===== config.mk =====
export PLATFORM = ihp-sg13g2
export DESIGN_NAME = mem_arbiter
export DESIGN_NICKNAME = d
export VERILOG_FILES = /design/src/rtl/mem_arb_pkg.sv /design/src/rtl/mem_arb_port_seq.sv /design/src/rtl/mem_arbiter.sv
export SDC_FILE = /design/constraint.sdc
export NUM_CORES = 1
export LEC_CHECK = 0
export BUFFER_PORTS_ARGS = -buffer_cell sg13g2_buf_2
export CELL_PAD_IN_SITES_DETAIL_PLACEMENT = 1
export CELL_PAD_IN_SITES_GLOBAL_PLACEMENT = 1
export CORE_MARGIN = 20
export CORE_UTILIZATION = 38
export DETAILED_ROUTE_END_ITERATION = 10
export PLACE_DENSITY_LB_ADDON = 0.1
export RECOVER_POWER = 100
export REMOVE_ABC_BUFFERS = 1
export SYNTH_ARGS = -nofsm -noshare
export SYNTH_HDL_FRONTEND = slang
export SYNTH_SLANG_ARGS = --single-unit

===== constraint.sdc =====
create_clock -name clock -period 1.2 [get_ports clock]
set_clock_uncertainty 0.1 [all_clocks]
set_input_delay 0.18 -clock clock [delete_from_list [all_inputs] [get_ports clock]]
set_output_delay 0.18 -clock clock [all_outputs]
set_load 0.005 [all_outputs]

===== src/rtl/mem_arb_pkg.sv =====
// Shared types and constants for the single-port memory arbiter.
package mem_arb_pkg;

  typedef enum logic [2:0] {
    StIdle  = 3'd0,
    StData  = 3'd1,
    StWaitD = 3'd2,
    StInst  = 3'd3,
    StWaitI = 3'd4,
    StDone  = 3'd5
  } arb_state_e;

  typedef enum logic {
    OpRd = 1'b0,
    OpWr = 1'b1
  } arb_op_e;

  localparam int unsigned ReadLatMin = 1;
  localparam int unsigned ReadLatMax = 15;
  localparam int unsigned LatCntW    = 4;

  // Out-of-range latencies are pinned to the nearest legal value.
  function automatic logic [LatCntW-1:0] clamp_read_lat(input int unsigned lat);
    if (lat < ReadLatMin) return LatCntW'(ReadLatMin);
    if (lat > ReadLatMax) return LatCntW'(ReadLatMax);
    return LatCntW'(lat);
  endfunction

endpackage


===== src/rtl/mem_arb_port_seq.sv =====
// Read sequencer for one arbiter port: strobe, latency countdown, result capture.
module mem_arb_port_seq
  import mem_arb_pkg::*;
#(
  parameter int unsigned DataW   = 32,
  parameter int unsigned ReadLat = 1
) (
  input  logic             clk_i,
  input  logic             rst_ni,
  input  logic             start_i,
  input  logic [DataW-1:0] rdata_i,
  output logic             strobe_o,
  output logic             last_o,
  output logic [DataW-1:0] data_o
);

  localparam logic [LatCntW-1:0] LatInit = clamp_read_lat(ReadLat);

  logic               strobe_q;
  logic [LatCntW-1:0] cnt_q, cnt_d;
  logic [DataW-1:0]   data_q, data_d;

  // Counter is loaded at the end of the strobe cycle; data is valid when it reads 1.
  assign last_o = (cnt_q == LatCntW'(1));

  // Next-state for the latency counter and the held result.
  always_comb begin
    cnt_d  = cnt_q;
    data_d = data_q;
    if (strobe_q) begin
      cnt_d = LatInit;
    end else if (cnt_q != '0) begin
      cnt_d = cnt_q - LatCntW'(1);
    end
    if (last_o) begin
      data_d = rdata_i;
    end
  end

  // Sequencer state.
  always_ff @(posedge clk_i or negedge rst_ni) begin
    if (!rst_ni) begin
      strobe_q <= 1'b0;
      cnt_q    <= '0;
      data_q   <= '0;
    end else begin
      strobe_q <= start_i;
      cnt_q    <= cnt_d;
      data_q   <= data_d;
    end
  end

  assign strobe_o = strobe_q;
  assign data_o   = data_q;

endmodule


===== src/rtl/mem_arbiter.sv =====
// Single-port arbiter between fetch and data ports; stalls the pipeline per window.
module mem_arbiter
  import mem_arb_pkg::*;
#(
  parameter int unsigned ADDR_W   = 32,
  parameter int unsigned DATA_W   = 32,
  parameter int unsigned READ_LAT = 1
) (
  input  logic              clock,
  input  logic              reset_n,
  input  logic              if_req,
  input  logic [ADDR_W-1:0] if_addr,
  output logic [DATA_W-1:0] if_rdata,
  input  logic              dm_rd,
  input  logic              dm_wr,
  input  logic [ADDR_W-1:0] dm_addr,
  input  logic [DATA_W-1:0] dm_wdata,
  output logic [DATA_W-1:0] dm_rdata,
  output logic              stall,
  output logic              done,
  output logic [ADDR_W-1:0] mem_addr,
  output logic [DATA_W-1:0] mem_wdata,
  output logic              mem_read,
  output logic              mem_write,
  input  logic [DATA_W-1:0] mem_rdata
);

  arb_state_e        state_q, state_d;
  arb_op_e           op_q;
  logic              pend_i_q;
  logic [ADDR_W-1:0] daddr_q, iaddr_q;
  logic [DATA_W-1:0] wdata_q;
  logic              mem_write_q, done_q;

  logic any_req, d_start, w_start, i_start;
  logic d_strobe, i_strobe, d_last, i_last;

  assign any_req = if_req | dm_rd | dm_wr;

  // Strobes are registered, so they are launched on entry to DATA / INST.
  // A simultaneous rd+wr is treated as a write only.
  assign d_start = (state_q == StIdle) && dm_rd && !dm_wr;
  assign w_start = (state_q == StIdle) && dm_wr;
  assign i_start = (state_d == StInst) && (state_q != StInst);

  // Next state: data side is always drained before the fetch.
  always_comb begin
    state_d = state_q;
    unique case (state_q)
      StIdle:  if (any_req) state_d = (dm_rd || dm_wr) ? StData : StInst;
      StData:  state_d = (op_q == OpWr) ? (pend_i_q ? StInst : StDone) : StWaitD;
      StWaitD: if (d_last) state_d = pend_i_q ? StInst : StDone;
      StInst:  state_d = StWaitI;
      StWaitI: if (i_last) state_d = StDone;
      StDone:  state_d = StIdle;
      default: state_d = StIdle;
    endcase
  end

  // FSM state, request latches and registered write/done outputs.
  always_ff @(posedge clock or negedge reset_n) begin
    if (!reset_n) begin
      state_q     <= StIdle;
      op_q        <= OpRd;
      pend_i_q    <= 1'b0;
      daddr_q     <= '0;
      iaddr_q     <= '0;
      wdata_q     <= '0;
      mem_write_q <= 1'b0;
      done_q      <= 1'b0;
    end else begin
      state_q <= state_d;
      if ((state_q == StIdle) && any_req) begin
        op_q     <= dm_wr ? OpWr : OpRd;
        pend_i_q <= if_req;
        daddr_q  <= dm_addr;
        iaddr_q  <= if_addr;
        wdata_q  <= dm_wdata;
      end
      mem_write_q <= w_start;
      done_q      <= (state_d == StDone);
    end
  end

  mem_arb_port_seq #(
    .DataW  (DATA_W),
    .ReadLat(READ_LAT)
  ) u_data_seq (
    .clk_i   (clock),
    .rst_ni  (reset_n),
    .start_i (d_start),
    .rdata_i (mem_rdata),
    .strobe_o(d_strobe),
    .last_o  (d_last),
    .data_o  (dm_rdata)
  );

  mem_arb_port_seq #(
    .DataW  (DATA_W),
    .ReadLat(READ_LAT)
  ) u_inst_seq (
    .clk_i   (clock),
    .rst_ni  (reset_n),
    .start_i (i_start),
    .rdata_i (mem_rdata),
    .strobe_o(i_strobe),
    .last_o  (i_last),
    .data_o  (if_rdata)
  );

  // Memory address follows whichever side owns the port in the current state.
  always_comb begin
    unique case (state_q)
      StData, StWaitD: mem_addr = daddr_q;
      StInst, StWaitI: mem_addr = iaddr_q;
      default:         mem_addr = '0;
    endcase
  end

  assign mem_read  = d_strobe | i_strobe;
  assign mem_write = mem_write_q;
  assign mem_wdata = mem_write_q ? wdata_q : '0;
  assign done      = done_q;
  assign stall     = ((state_q == StIdle) && any_req) ||
                     ((state_q != StIdle) && (state_q != StDone));

endmodule


==> impl_metrics.prom, run 1 <==
# TYPE chip_impl_metric gauge
chip_impl_info{name="post_synth_most_frequent_cells",value="dfrbpq_1, mux2_1, o21ai_1, nand2_1, inv_1"} 1
chip_impl_metric{name="maxSlewViolCount",unit=""} 0
chip_impl_metric{name="clk-insertion-delay-late",unit="ns"} 0.37
chip_impl_metric{name="dp_slack",unit="ns"} -0.1003
chip_impl_metric{name="synth_cell_type_count",unit=""} 29
chip_impl_metric{name="gp_congestion",unit=""} 0.5772
chip_impl_info{name="path_cells",value="or2_1 > o21ai_1 > buf_8 > buf_16 > buf_1 > nand2_2 > o21ai_1 > buf_2"} 1
chip_impl_metric{name="clock.fmax",unit="MHz"} 600.1
chip_impl_metric{name="portBuffers",unit=""} 264
chip_impl_metric{name="synth_area_per_cell",unit="um2"} 22.89
chip_impl_info{name="hp-class",value="primary input to asynchronous set/reset pin"} 1
chip_impl_metric{name="global_route_wire_length_before_repair",unit="um"} 57830
chip_impl_metric{name="timing.setup.tns",unit="ns"} -23.42
chip_impl_metric{name="tap_cells",unit=""} 0
chip_impl_metric{name="critical_path.max_stage_delay",unit="ns"} 0.20
chip_impl_metric{name="clk_pin_slew_worst_paths",unit="ns"} 0.03
chip_impl_metric{name="grt_use_total",unit=""} 0.09485
chip_impl_metric{name="yosys_warnings",unit=""} 1
chip_impl_metric{name="hold_viol",unit=""} 0
chip_impl_metric{name="required",unit="ns"} 0.92
chip_impl_info{name="tritoncts_clock_tree",value="done"} 1
chip_impl_info{name="crit_path_start_kind",value="register"} 1
chip_impl_metric{name="drt_drc_violations_left",unit=""} 0
chip_impl_info{name="ys_top_cells_by_area",value="dfrbpq_1, mux2_1, o21ai_1"} 1
chip_impl_metric{name="route.antenna.remaining_nets",unit=""} 0
chip_impl_metric{name="antenna_cells",unit=""} 0
chip_impl_metric{name="start_util",unit=""} 0.3858
chip_impl_info{name="rsz0062_at_grt",value="true"} 1
chip_impl_metric{name="clock_sink_count",unit=""} 177
chip_impl_info{name="failed_checks",value="fanout limit, setup timing"} 1
chip_impl_metric{name="fillerInstances",unit=""} 2112
chip_impl_info{name="path_class",value="register to output port"} 1
chip_impl_metric{name="width_of_the_chip",unit="um"} 231.7
chip_impl_metric{name="number_of_violations_of_the_max_capacitance_limit",unit=""} 0
chip_impl_metric{name="timing.final.setup_violations",unit=""} 157
chip_impl_metric{name="crit_fanout",unit=""} 8
chip_impl_metric{name="final_worst_path_setup_slack",unit="ns"} -0.4663
chip_impl_metric{name="design.die.area",unit="um2"} 53690
chip_impl_metric{name="synth-seq-cells",unit=""} 177
chip_impl_metric{name="wl",unit="um"} 39340
chip_impl_metric{name="layout-area-overhead-vs-synth",unit="%"} 56.15
chip_impl_metric{name="worst_slew_margin_rel",unit=""} 0.8841
chip_impl_metric{name="cts.htree.levels",unit=""} 5
chip_impl_metric{name="nNetsFinal",unit=""} 1292
chip_impl_metric{name="synth_top_area_share",unit=""} 0.6209
chip_impl_metric{name="synthesis.area",unit="um2"} 13970
chip_impl_metric{name="clock_path_buffers",unit=""} 3
chip_impl_metric{name="overflow",unit=""} 0
chip_impl_metric{name="drtPass1Iterations",unit=""} 4
chip_impl_metric{name="core-area",unit="um2"} 36200
chip_impl_metric{name="chipHeight",unit="um"} 231.7
chip_impl_info{name="path_common_cell",value="o21ai_1"} 1
chip_impl_metric{name="routed_via_density",unit=""} 5.550
chip_impl_info{name="root_buffer",value="buf_8"} 1
chip_impl_metric{name="vias_in_the_first_global_route",unit=""} 7142
chip_impl_metric{name="synthesis.instances",unit=""} 610
chip_impl_metric{name="drive_gt1_frac",unit=""} 0.3635
chip_impl_info{name="critPathCaptureType",value="output port"} 1
chip_impl_metric{name="dp_hpwl",unit="um"} 27210
chip_impl_info{name="yosysMostFrequentCell",value="dfrbpq_1"} 1
chip_impl_info{name="netlist.top_cell.by_area",value="dfrbpq_1"} 1
chip_impl_metric{name="grt_antenna_before_repair",unit=""} 0
chip_impl_metric{name="route.vias.total",unit=""} 6505
chip_impl_metric{name="power_leakage",unit="nW"} 1025
chip_impl_info{name="cp_slowest_cell",value="dfrbpq_2"} 1
chip_impl_metric{name="num_rows",unit=""} 50
chip_impl_metric{name="tightest_slew",unit="ns"} 0.2905
chip_impl_metric{name="ir_drop",unit="uV"} 14960
chip_impl_metric{name="cts_inserted_buffers",unit=""} 49
chip_impl_metric{name="drt_iter0_drc",unit=""} 317
chip_impl_metric{name="fin_util",unit=""} 0.6025
chip_impl_metric{name="grt_start_max_net_pins",unit=""} 17
chip_impl_metric{name="total_power",unit="mW"} 28.76
chip_impl_metric{name="synth.yosys.seq_area_share",unit=""} 0.6209
chip_impl_info{name="postSynth.topFlopCell",value="dfrbpq_1"} 1
chip_impl_metric{name="fin_crit_sh",unit=""} 1.389
chip_impl_info{name="status",value="complete, but fails checks"} 1
chip_impl_metric{name="floorplan.io_pins",unit=""} 265
chip_impl_metric{name="drv_fanout",unit=""} 1
chip_impl_metric{name="period_minus_slack",unit="ns"} 1.666
chip_impl_metric{name="detail_route.wl_per_cell",unit="um"} 33.56
chip_impl_metric{name="critical_path_arrival",unit="ns"} 1.39
chip_impl_metric{name="cellPowerDensity",unit="nW/um2"} 1319
what timing repair did:
action,CTS,global route
pin swaps,12,4
hold buffers,131,0
gates resized for setup,96,38
setup endpoints to repair,132,182
hold endpoints to repair,163,0
setup buffers,16,16
critical path: cells and delay by family (launching register included):
kind                   cells  cell delay, ns
buffers and inverters      4            0.43
AOI/OAI and AO/OA          2            0.21
DFF                        1            0.20
and+or+nand+nor            2            0.17
per-layer routing:
metal   global-route usage  up-vias  wire length (um)
Metal5                   0        -                 0
Metal4            0.001213        0               483
Metal3              0.1371       68             15940
Metal2              0.2545     3116             22920
Metal1                   -     3321                 -
path summary, 6_finish.rpt:
path,startpoint,to,slack (ns),cells past startpoint
min in group clock,u_data_seq.strobe_o,u_data_seq.cnt_q[1],0.17,1
max in group asynchronous,reset_n,u_data_seq.data_o[16],0.24,4
max,state_q[1],mem_addr[11],-0.47,8
max reg2reg,state_q[1],wdata_q[19],-0.17,10
min,reset_n,iaddr_q[13],0.14,2
min reg2reg,u_data_seq.strobe_o,u_data_seq.cnt_q[1],0.17,1
layout make-up:
type,instances,area [um2],share of cell area
timing repair buffer,537,6893,0.3161
clock inverter,15,81.65,0.003744
sequential,177,8678,0.3980
inverter,40,217.7,0.009984
clock buffer,49,1504,0.06897
multi-input combinational,354,4433,0.2033
flip-flops by register name, summed over array words and instances (netlist names), 3 cells and up:
name               flops
daddr_q               32
iaddr_q               32
u_data_seq.data_o     32
u_inst_seq.data_o     32
wdata_q               32
u_data_seq.cnt_q       4
u_inst_seq.cnt_q       4
state_q                3
kinds of logic after synthesis:
logic type,count (synthesis),synth area share
muxes,128,0.1663
AOI/OAI and AO/OA,82,0.05391
and+or+nand+nor,144,0.08666
buffers and inverters,79,0.07224
DFF,177,0.6209
layout by cell type (no fill, tap or decap):
cell,count
buf_1,77
nor2_1,10
a21o_2,1
buf_16,35
nor2b_1,3
nor3_1,5
nor4_1,1
a22oi_1,1
nand3_1,1
dfrbpq_1,173
nand2_2,41
and2_1,35
and3_1,1
o21ai_1,73
nand3b_1,4
nor2b_2,1
a21oi_1,6
dlygate4sd3_1,131
mux2_1,128
nand4_1,3
inv_1,55
dfrbpq_2,4
and4_1,1
or2_1,2
a21o_1,1
or4_1,1
buf_4,5
nor3_2,1
buf_2,271
nand2_1,30
buf_8,67
nand2b_1,4
power breakdown:
group	switching (mW)	total, mW	internal, mW
Combinational	3.84	9.92	6.08
Clock	1.97	5.97	3.99
Sequential	0.981	12.9	11.9
Total	6.80	28.8	22.0
through the flow:
step / std cells / hold WS (ns) / area (um2)
4_1_cts: 1160 / 0.07833 / 21570
6_report: 1172 / 0.1373 / 21810
2_1_floorplan: 571 / 0.1388 / 13170
3_5_place_dp: 950 / 0.1680 / 16920
5_1_grt: 1172 / 0.1412 / 21810
3_3_place_gp: 950 / 0.1673 / 16920
(Power assumes the default switching activity.)
==> run 2, diff against run 1 <==
--- a/config.mk
+++ b/config.mk
@@ -8,6 +8,7 @@
 export BUFFER_PORTS_ARGS = -buffer_cell sg13g2_buf_2
 export CELL_PAD_IN_SITES_DETAIL_PLACEMENT = 1
 export CELL_PAD_IN_SITES_GLOBAL_PLACEMENT = 1
+export CORE_ASPECT_RATIO = 1.2
 export CORE_MARGIN = 20
 export CORE_UTILIZATION = 38
 export DETAILED_ROUTE_END_ITERATION = 10
==> impl_metrics.prom, run 2 (synthesis gave the netlist of run 1 again) <==
# TYPE chip_impl_metric gauge
chip_impl_info{name="status",value="complete, but fails checks"} 1
chip_impl_info{name="failed_checks",value="fanout limit, setup timing"} 1
chip_impl_metric{name="drtPass1Iterations",unit=""} 4
chip_impl_metric{name="clk_pin_slew_worst_paths",unit="ns"} 0.03
chip_impl_metric{name="clock.fmax",unit="MHz"} 618.4
chip_impl_metric{name="wl",unit="um"} 41990
chip_impl_metric{name="dp_slack",unit="ns"} -0.2155
chip_impl_info{name="most_frequent_standard_cell_in_the_layout_excluding_fill_and_tap_cells",value="buf_2"} 1
chip_impl_metric{name="floorplan.io_pins",unit=""} 265
chip_impl_info{name="hp-class",value="register to register"} 1
chip_impl_metric{name="grt_start_max_net_pins",unit=""} 17
chip_impl_metric{name="routed-wl-metal3",unit="um"} 17180
chip_impl_metric{name="reg2reg_depth",unit=""} 10
chip_impl_metric{name="wl_metal2",unit="um"} 23840
chip_impl_metric{name="period_minus_slack",unit="ns"} 1.617
chip_impl_info{name="tritoncts_clock_tree",value="done"} 1
chip_impl_metric{name="grt_use_total",unit=""} 0.09740
chip_impl_metric{name="numPlacedInstances",unit=""} 947
chip_impl_info{name="critPathCaptureType",value="output port"} 1
chip_impl_metric{name="tap_cells",unit=""} 0
chip_impl_metric{name="routed_via_density",unit=""} 5.690
chip_impl_metric{name="hold_viol",unit=""} 0
chip_impl_metric{name="crit_fanout",unit=""} 7
chip_impl_metric{name="drt_drc_violations_left",unit=""} 0
chip_impl_metric{name="setup_slack_of_the_worst_register_to_register_path",unit="ns"} -0.27
chip_impl_info{name="crit-reg2reg-capture",value="wdata_q[21]"} 1
chip_impl_metric{name="global_route_wire_length_before_repair",unit="um"} 58350
chip_impl_metric{name="drt_iter0_drc",unit=""} 286
chip_impl_metric{name="start_util",unit=""} 0.3916
chip_impl_metric{name="gp_congestion",unit=""} 0.5616
chip_impl_metric{name="cts_inserted_buffers",unit=""} 49
chip_impl_metric{name="drive_gt1_frac",unit=""} 0.4046
chip_impl_info{name="path_class",value="register to output port"} 1
chip_impl_metric{name="maxSlewViolCount",unit=""} 0
chip_impl_metric{name="cts.htree.levels",unit=""} 5
chip_impl_metric{name="dp_hpwl",unit="um"} 28020
chip_impl_metric{name="required",unit="ns"} 0.92
chip_impl_metric{name="drv_fanout",unit=""} 1
chip_impl_info{name="mostFrequentLayoutCells",value="buf_2, dfrbpq_1, dlygate4sd3_1"} 1
chip_impl_metric{name="route.antenna.remaining_nets",unit=""} 0
chip_impl_metric{name="portBuffers",unit=""} 264
chip_impl_metric{name="tightest_slew",unit="ns"} 0.3275
chip_impl_metric{name="nNetsFinal",unit=""} 1299
chip_impl_metric{name="timing.setup.tns",unit="ns"} -46.14
chip_impl_metric{name="power_leakage",unit="nW"} 971.0
chip_impl_metric{name="clock_path_buffers",unit=""} 3
chip_impl_info{name="root_buffer",value="buf_8"} 1
chip_impl_metric{name="ir_drop",unit="uV"} 13380
chip_impl_metric{name="total_power",unit="mW"} 30.18
chip_impl_metric{name="width_of_the_chip",unit="um"} 215
chip_impl_metric{name="design.die.area",unit="um2"} 53750
chip_impl_metric{name="cellPowerDensity",unit="nW/um2"} 1334
chip_impl_metric{name="clk-insertion-delay-late",unit="ns"} 0.37
chip_impl_metric{name="layout.cells.non_filler",unit=""} 1179
chip_impl_metric{name="core-area",unit="um2"} 35660
chip_impl_metric{name="chipHeight",unit="um"} 250
chip_impl_info{name="startpoint",value="state_q[0]"} 1
chip_impl_metric{name="timing.final.setup_violations",unit=""} 301
chip_impl_info{name="regToRegStartpoint",value="state_q[1]"} 1
chip_impl_metric{name="layout-area-overhead-vs-synth",unit="%"} 62.00
chip_impl_metric{name="worst_slew_margin_rel",unit=""} 0.8694
chip_impl_info{name="crit_path_start_kind",value="register"} 1
chip_impl_metric{name="final_worst_path_setup_slack",unit="ns"} -0.4171
chip_impl_info{name="topRoutingLayerUsed",value="Metal4"} 1
chip_impl_info{name="min_from",value="u_data_seq.strobe_o"} 1
chip_impl_metric{name="grt_antenna_before_repair",unit=""} 0
chip_impl_metric{name="num_rows",unit=""} 54
chip_impl_metric{name="route.vias.total",unit=""} 6709
chip_impl_info{name="crit_path_end",value="mem_addr[1]"} 1
chip_impl_metric{name="number_of_violations_of_the_max_capacitance_limit",unit=""} 0
chip_impl_metric{name="critical_path_arrival",unit="ns"} 1.34
chip_impl_metric{name="fin_crit_sh",unit=""} 1.348
chip_impl_metric{name="antenna_cells",unit=""} 0
chip_impl_metric{name="overflow",unit=""} 0
chip_impl_metric{name="whs",unit="ns"} 0.1794
chip_impl_metric{name="vias_in_the_first_global_route",unit=""} 7370
chip_impl_metric{name="wl_metal4",unit="um"} 973
chip_impl_metric{name="detail_route.wl_per_cell",unit="um"} 35.61
chip_impl_metric{name="clock_sink_count",unit=""} 177
chip_impl_info{name="rsz0062_at_grt",value="true"} 1
## run 2: cell types whose count changed in the layout (fill, tap and decap cells not counted), moves of 5 or more
| cell | change |
|---|---|
| buf_1 | -29 |
| buf_16 | +18 |
| nand2_1 | -16 |
| nand2_2 | +16 |
| buf_2 | +12 |
| buf_4 | +10 |
| buf_8 | -5 |
## run 2: per-stage QoR
stage               utilization  cell area (um2)
floorplan                     -            13170
global placement         0.4762            16980
detailed placement       0.4766            17000
CTS                      0.6001            21400
global route             0.6344            22620
finish                   0.6344            22620
## run 2: layout make-up
cell class	instances	area (um2)
timing repair buffer	544	7651
sequential	177	8676
inverter	40	219.5
fill	1999	13040
clock buffer	49	1504
clock inverter	15	81.65
multi-input combinational	354	4491
## run 2: worst max-delay path, stage by stage, from the launching register on
cell and delay, ns:
dfrbpq_2 0.20, or2_1 0.13, o21ai_1 0.13, buf_8 0.14, buf_16 0.09, nand2_2 0.05, o21ai_1 0.09, buf_2 0.14
## run 2: worst min path at each step
stage                               end  slack (ns)  depth (start not counted)
finish              u_data_seq.cnt_q[1]        0.18                          1
global route                daddr_q[24]        0.18                          6
CTS                          state_q[1]         0.1                          5
detailed placement  u_data_seq.cnt_q[1]        0.15                          1
global placement    u_data_seq.cnt_q[2]        0.14                          1
floorplan           u_data_seq.cnt_q[1]        0.14                          1
## run 2: power by group
part,switching (mW),total [mW],internal (mW)
Clock,1.98,5.97,3.99
Combinational,4.22,11.3,7.06
Sequential,1.02,12.9,11.9
## run 2: layer usage
metal | GRT usage | up-vias
Metal4 | 0.003775 | 0
Metal3 | 0.1453 | 93
Metal2 | 0.2520 | 3278
Metal5 | 0 | -
Metal1 | - | 3338
## run 2: repair_timing
action	CTS	global route
pin swaps	5	26
hold endpoints to repair	166	1
resized for setup	80	116
hold buffers	132	1
setup buffers	13	30
endpoints found under the setup margin	96	186
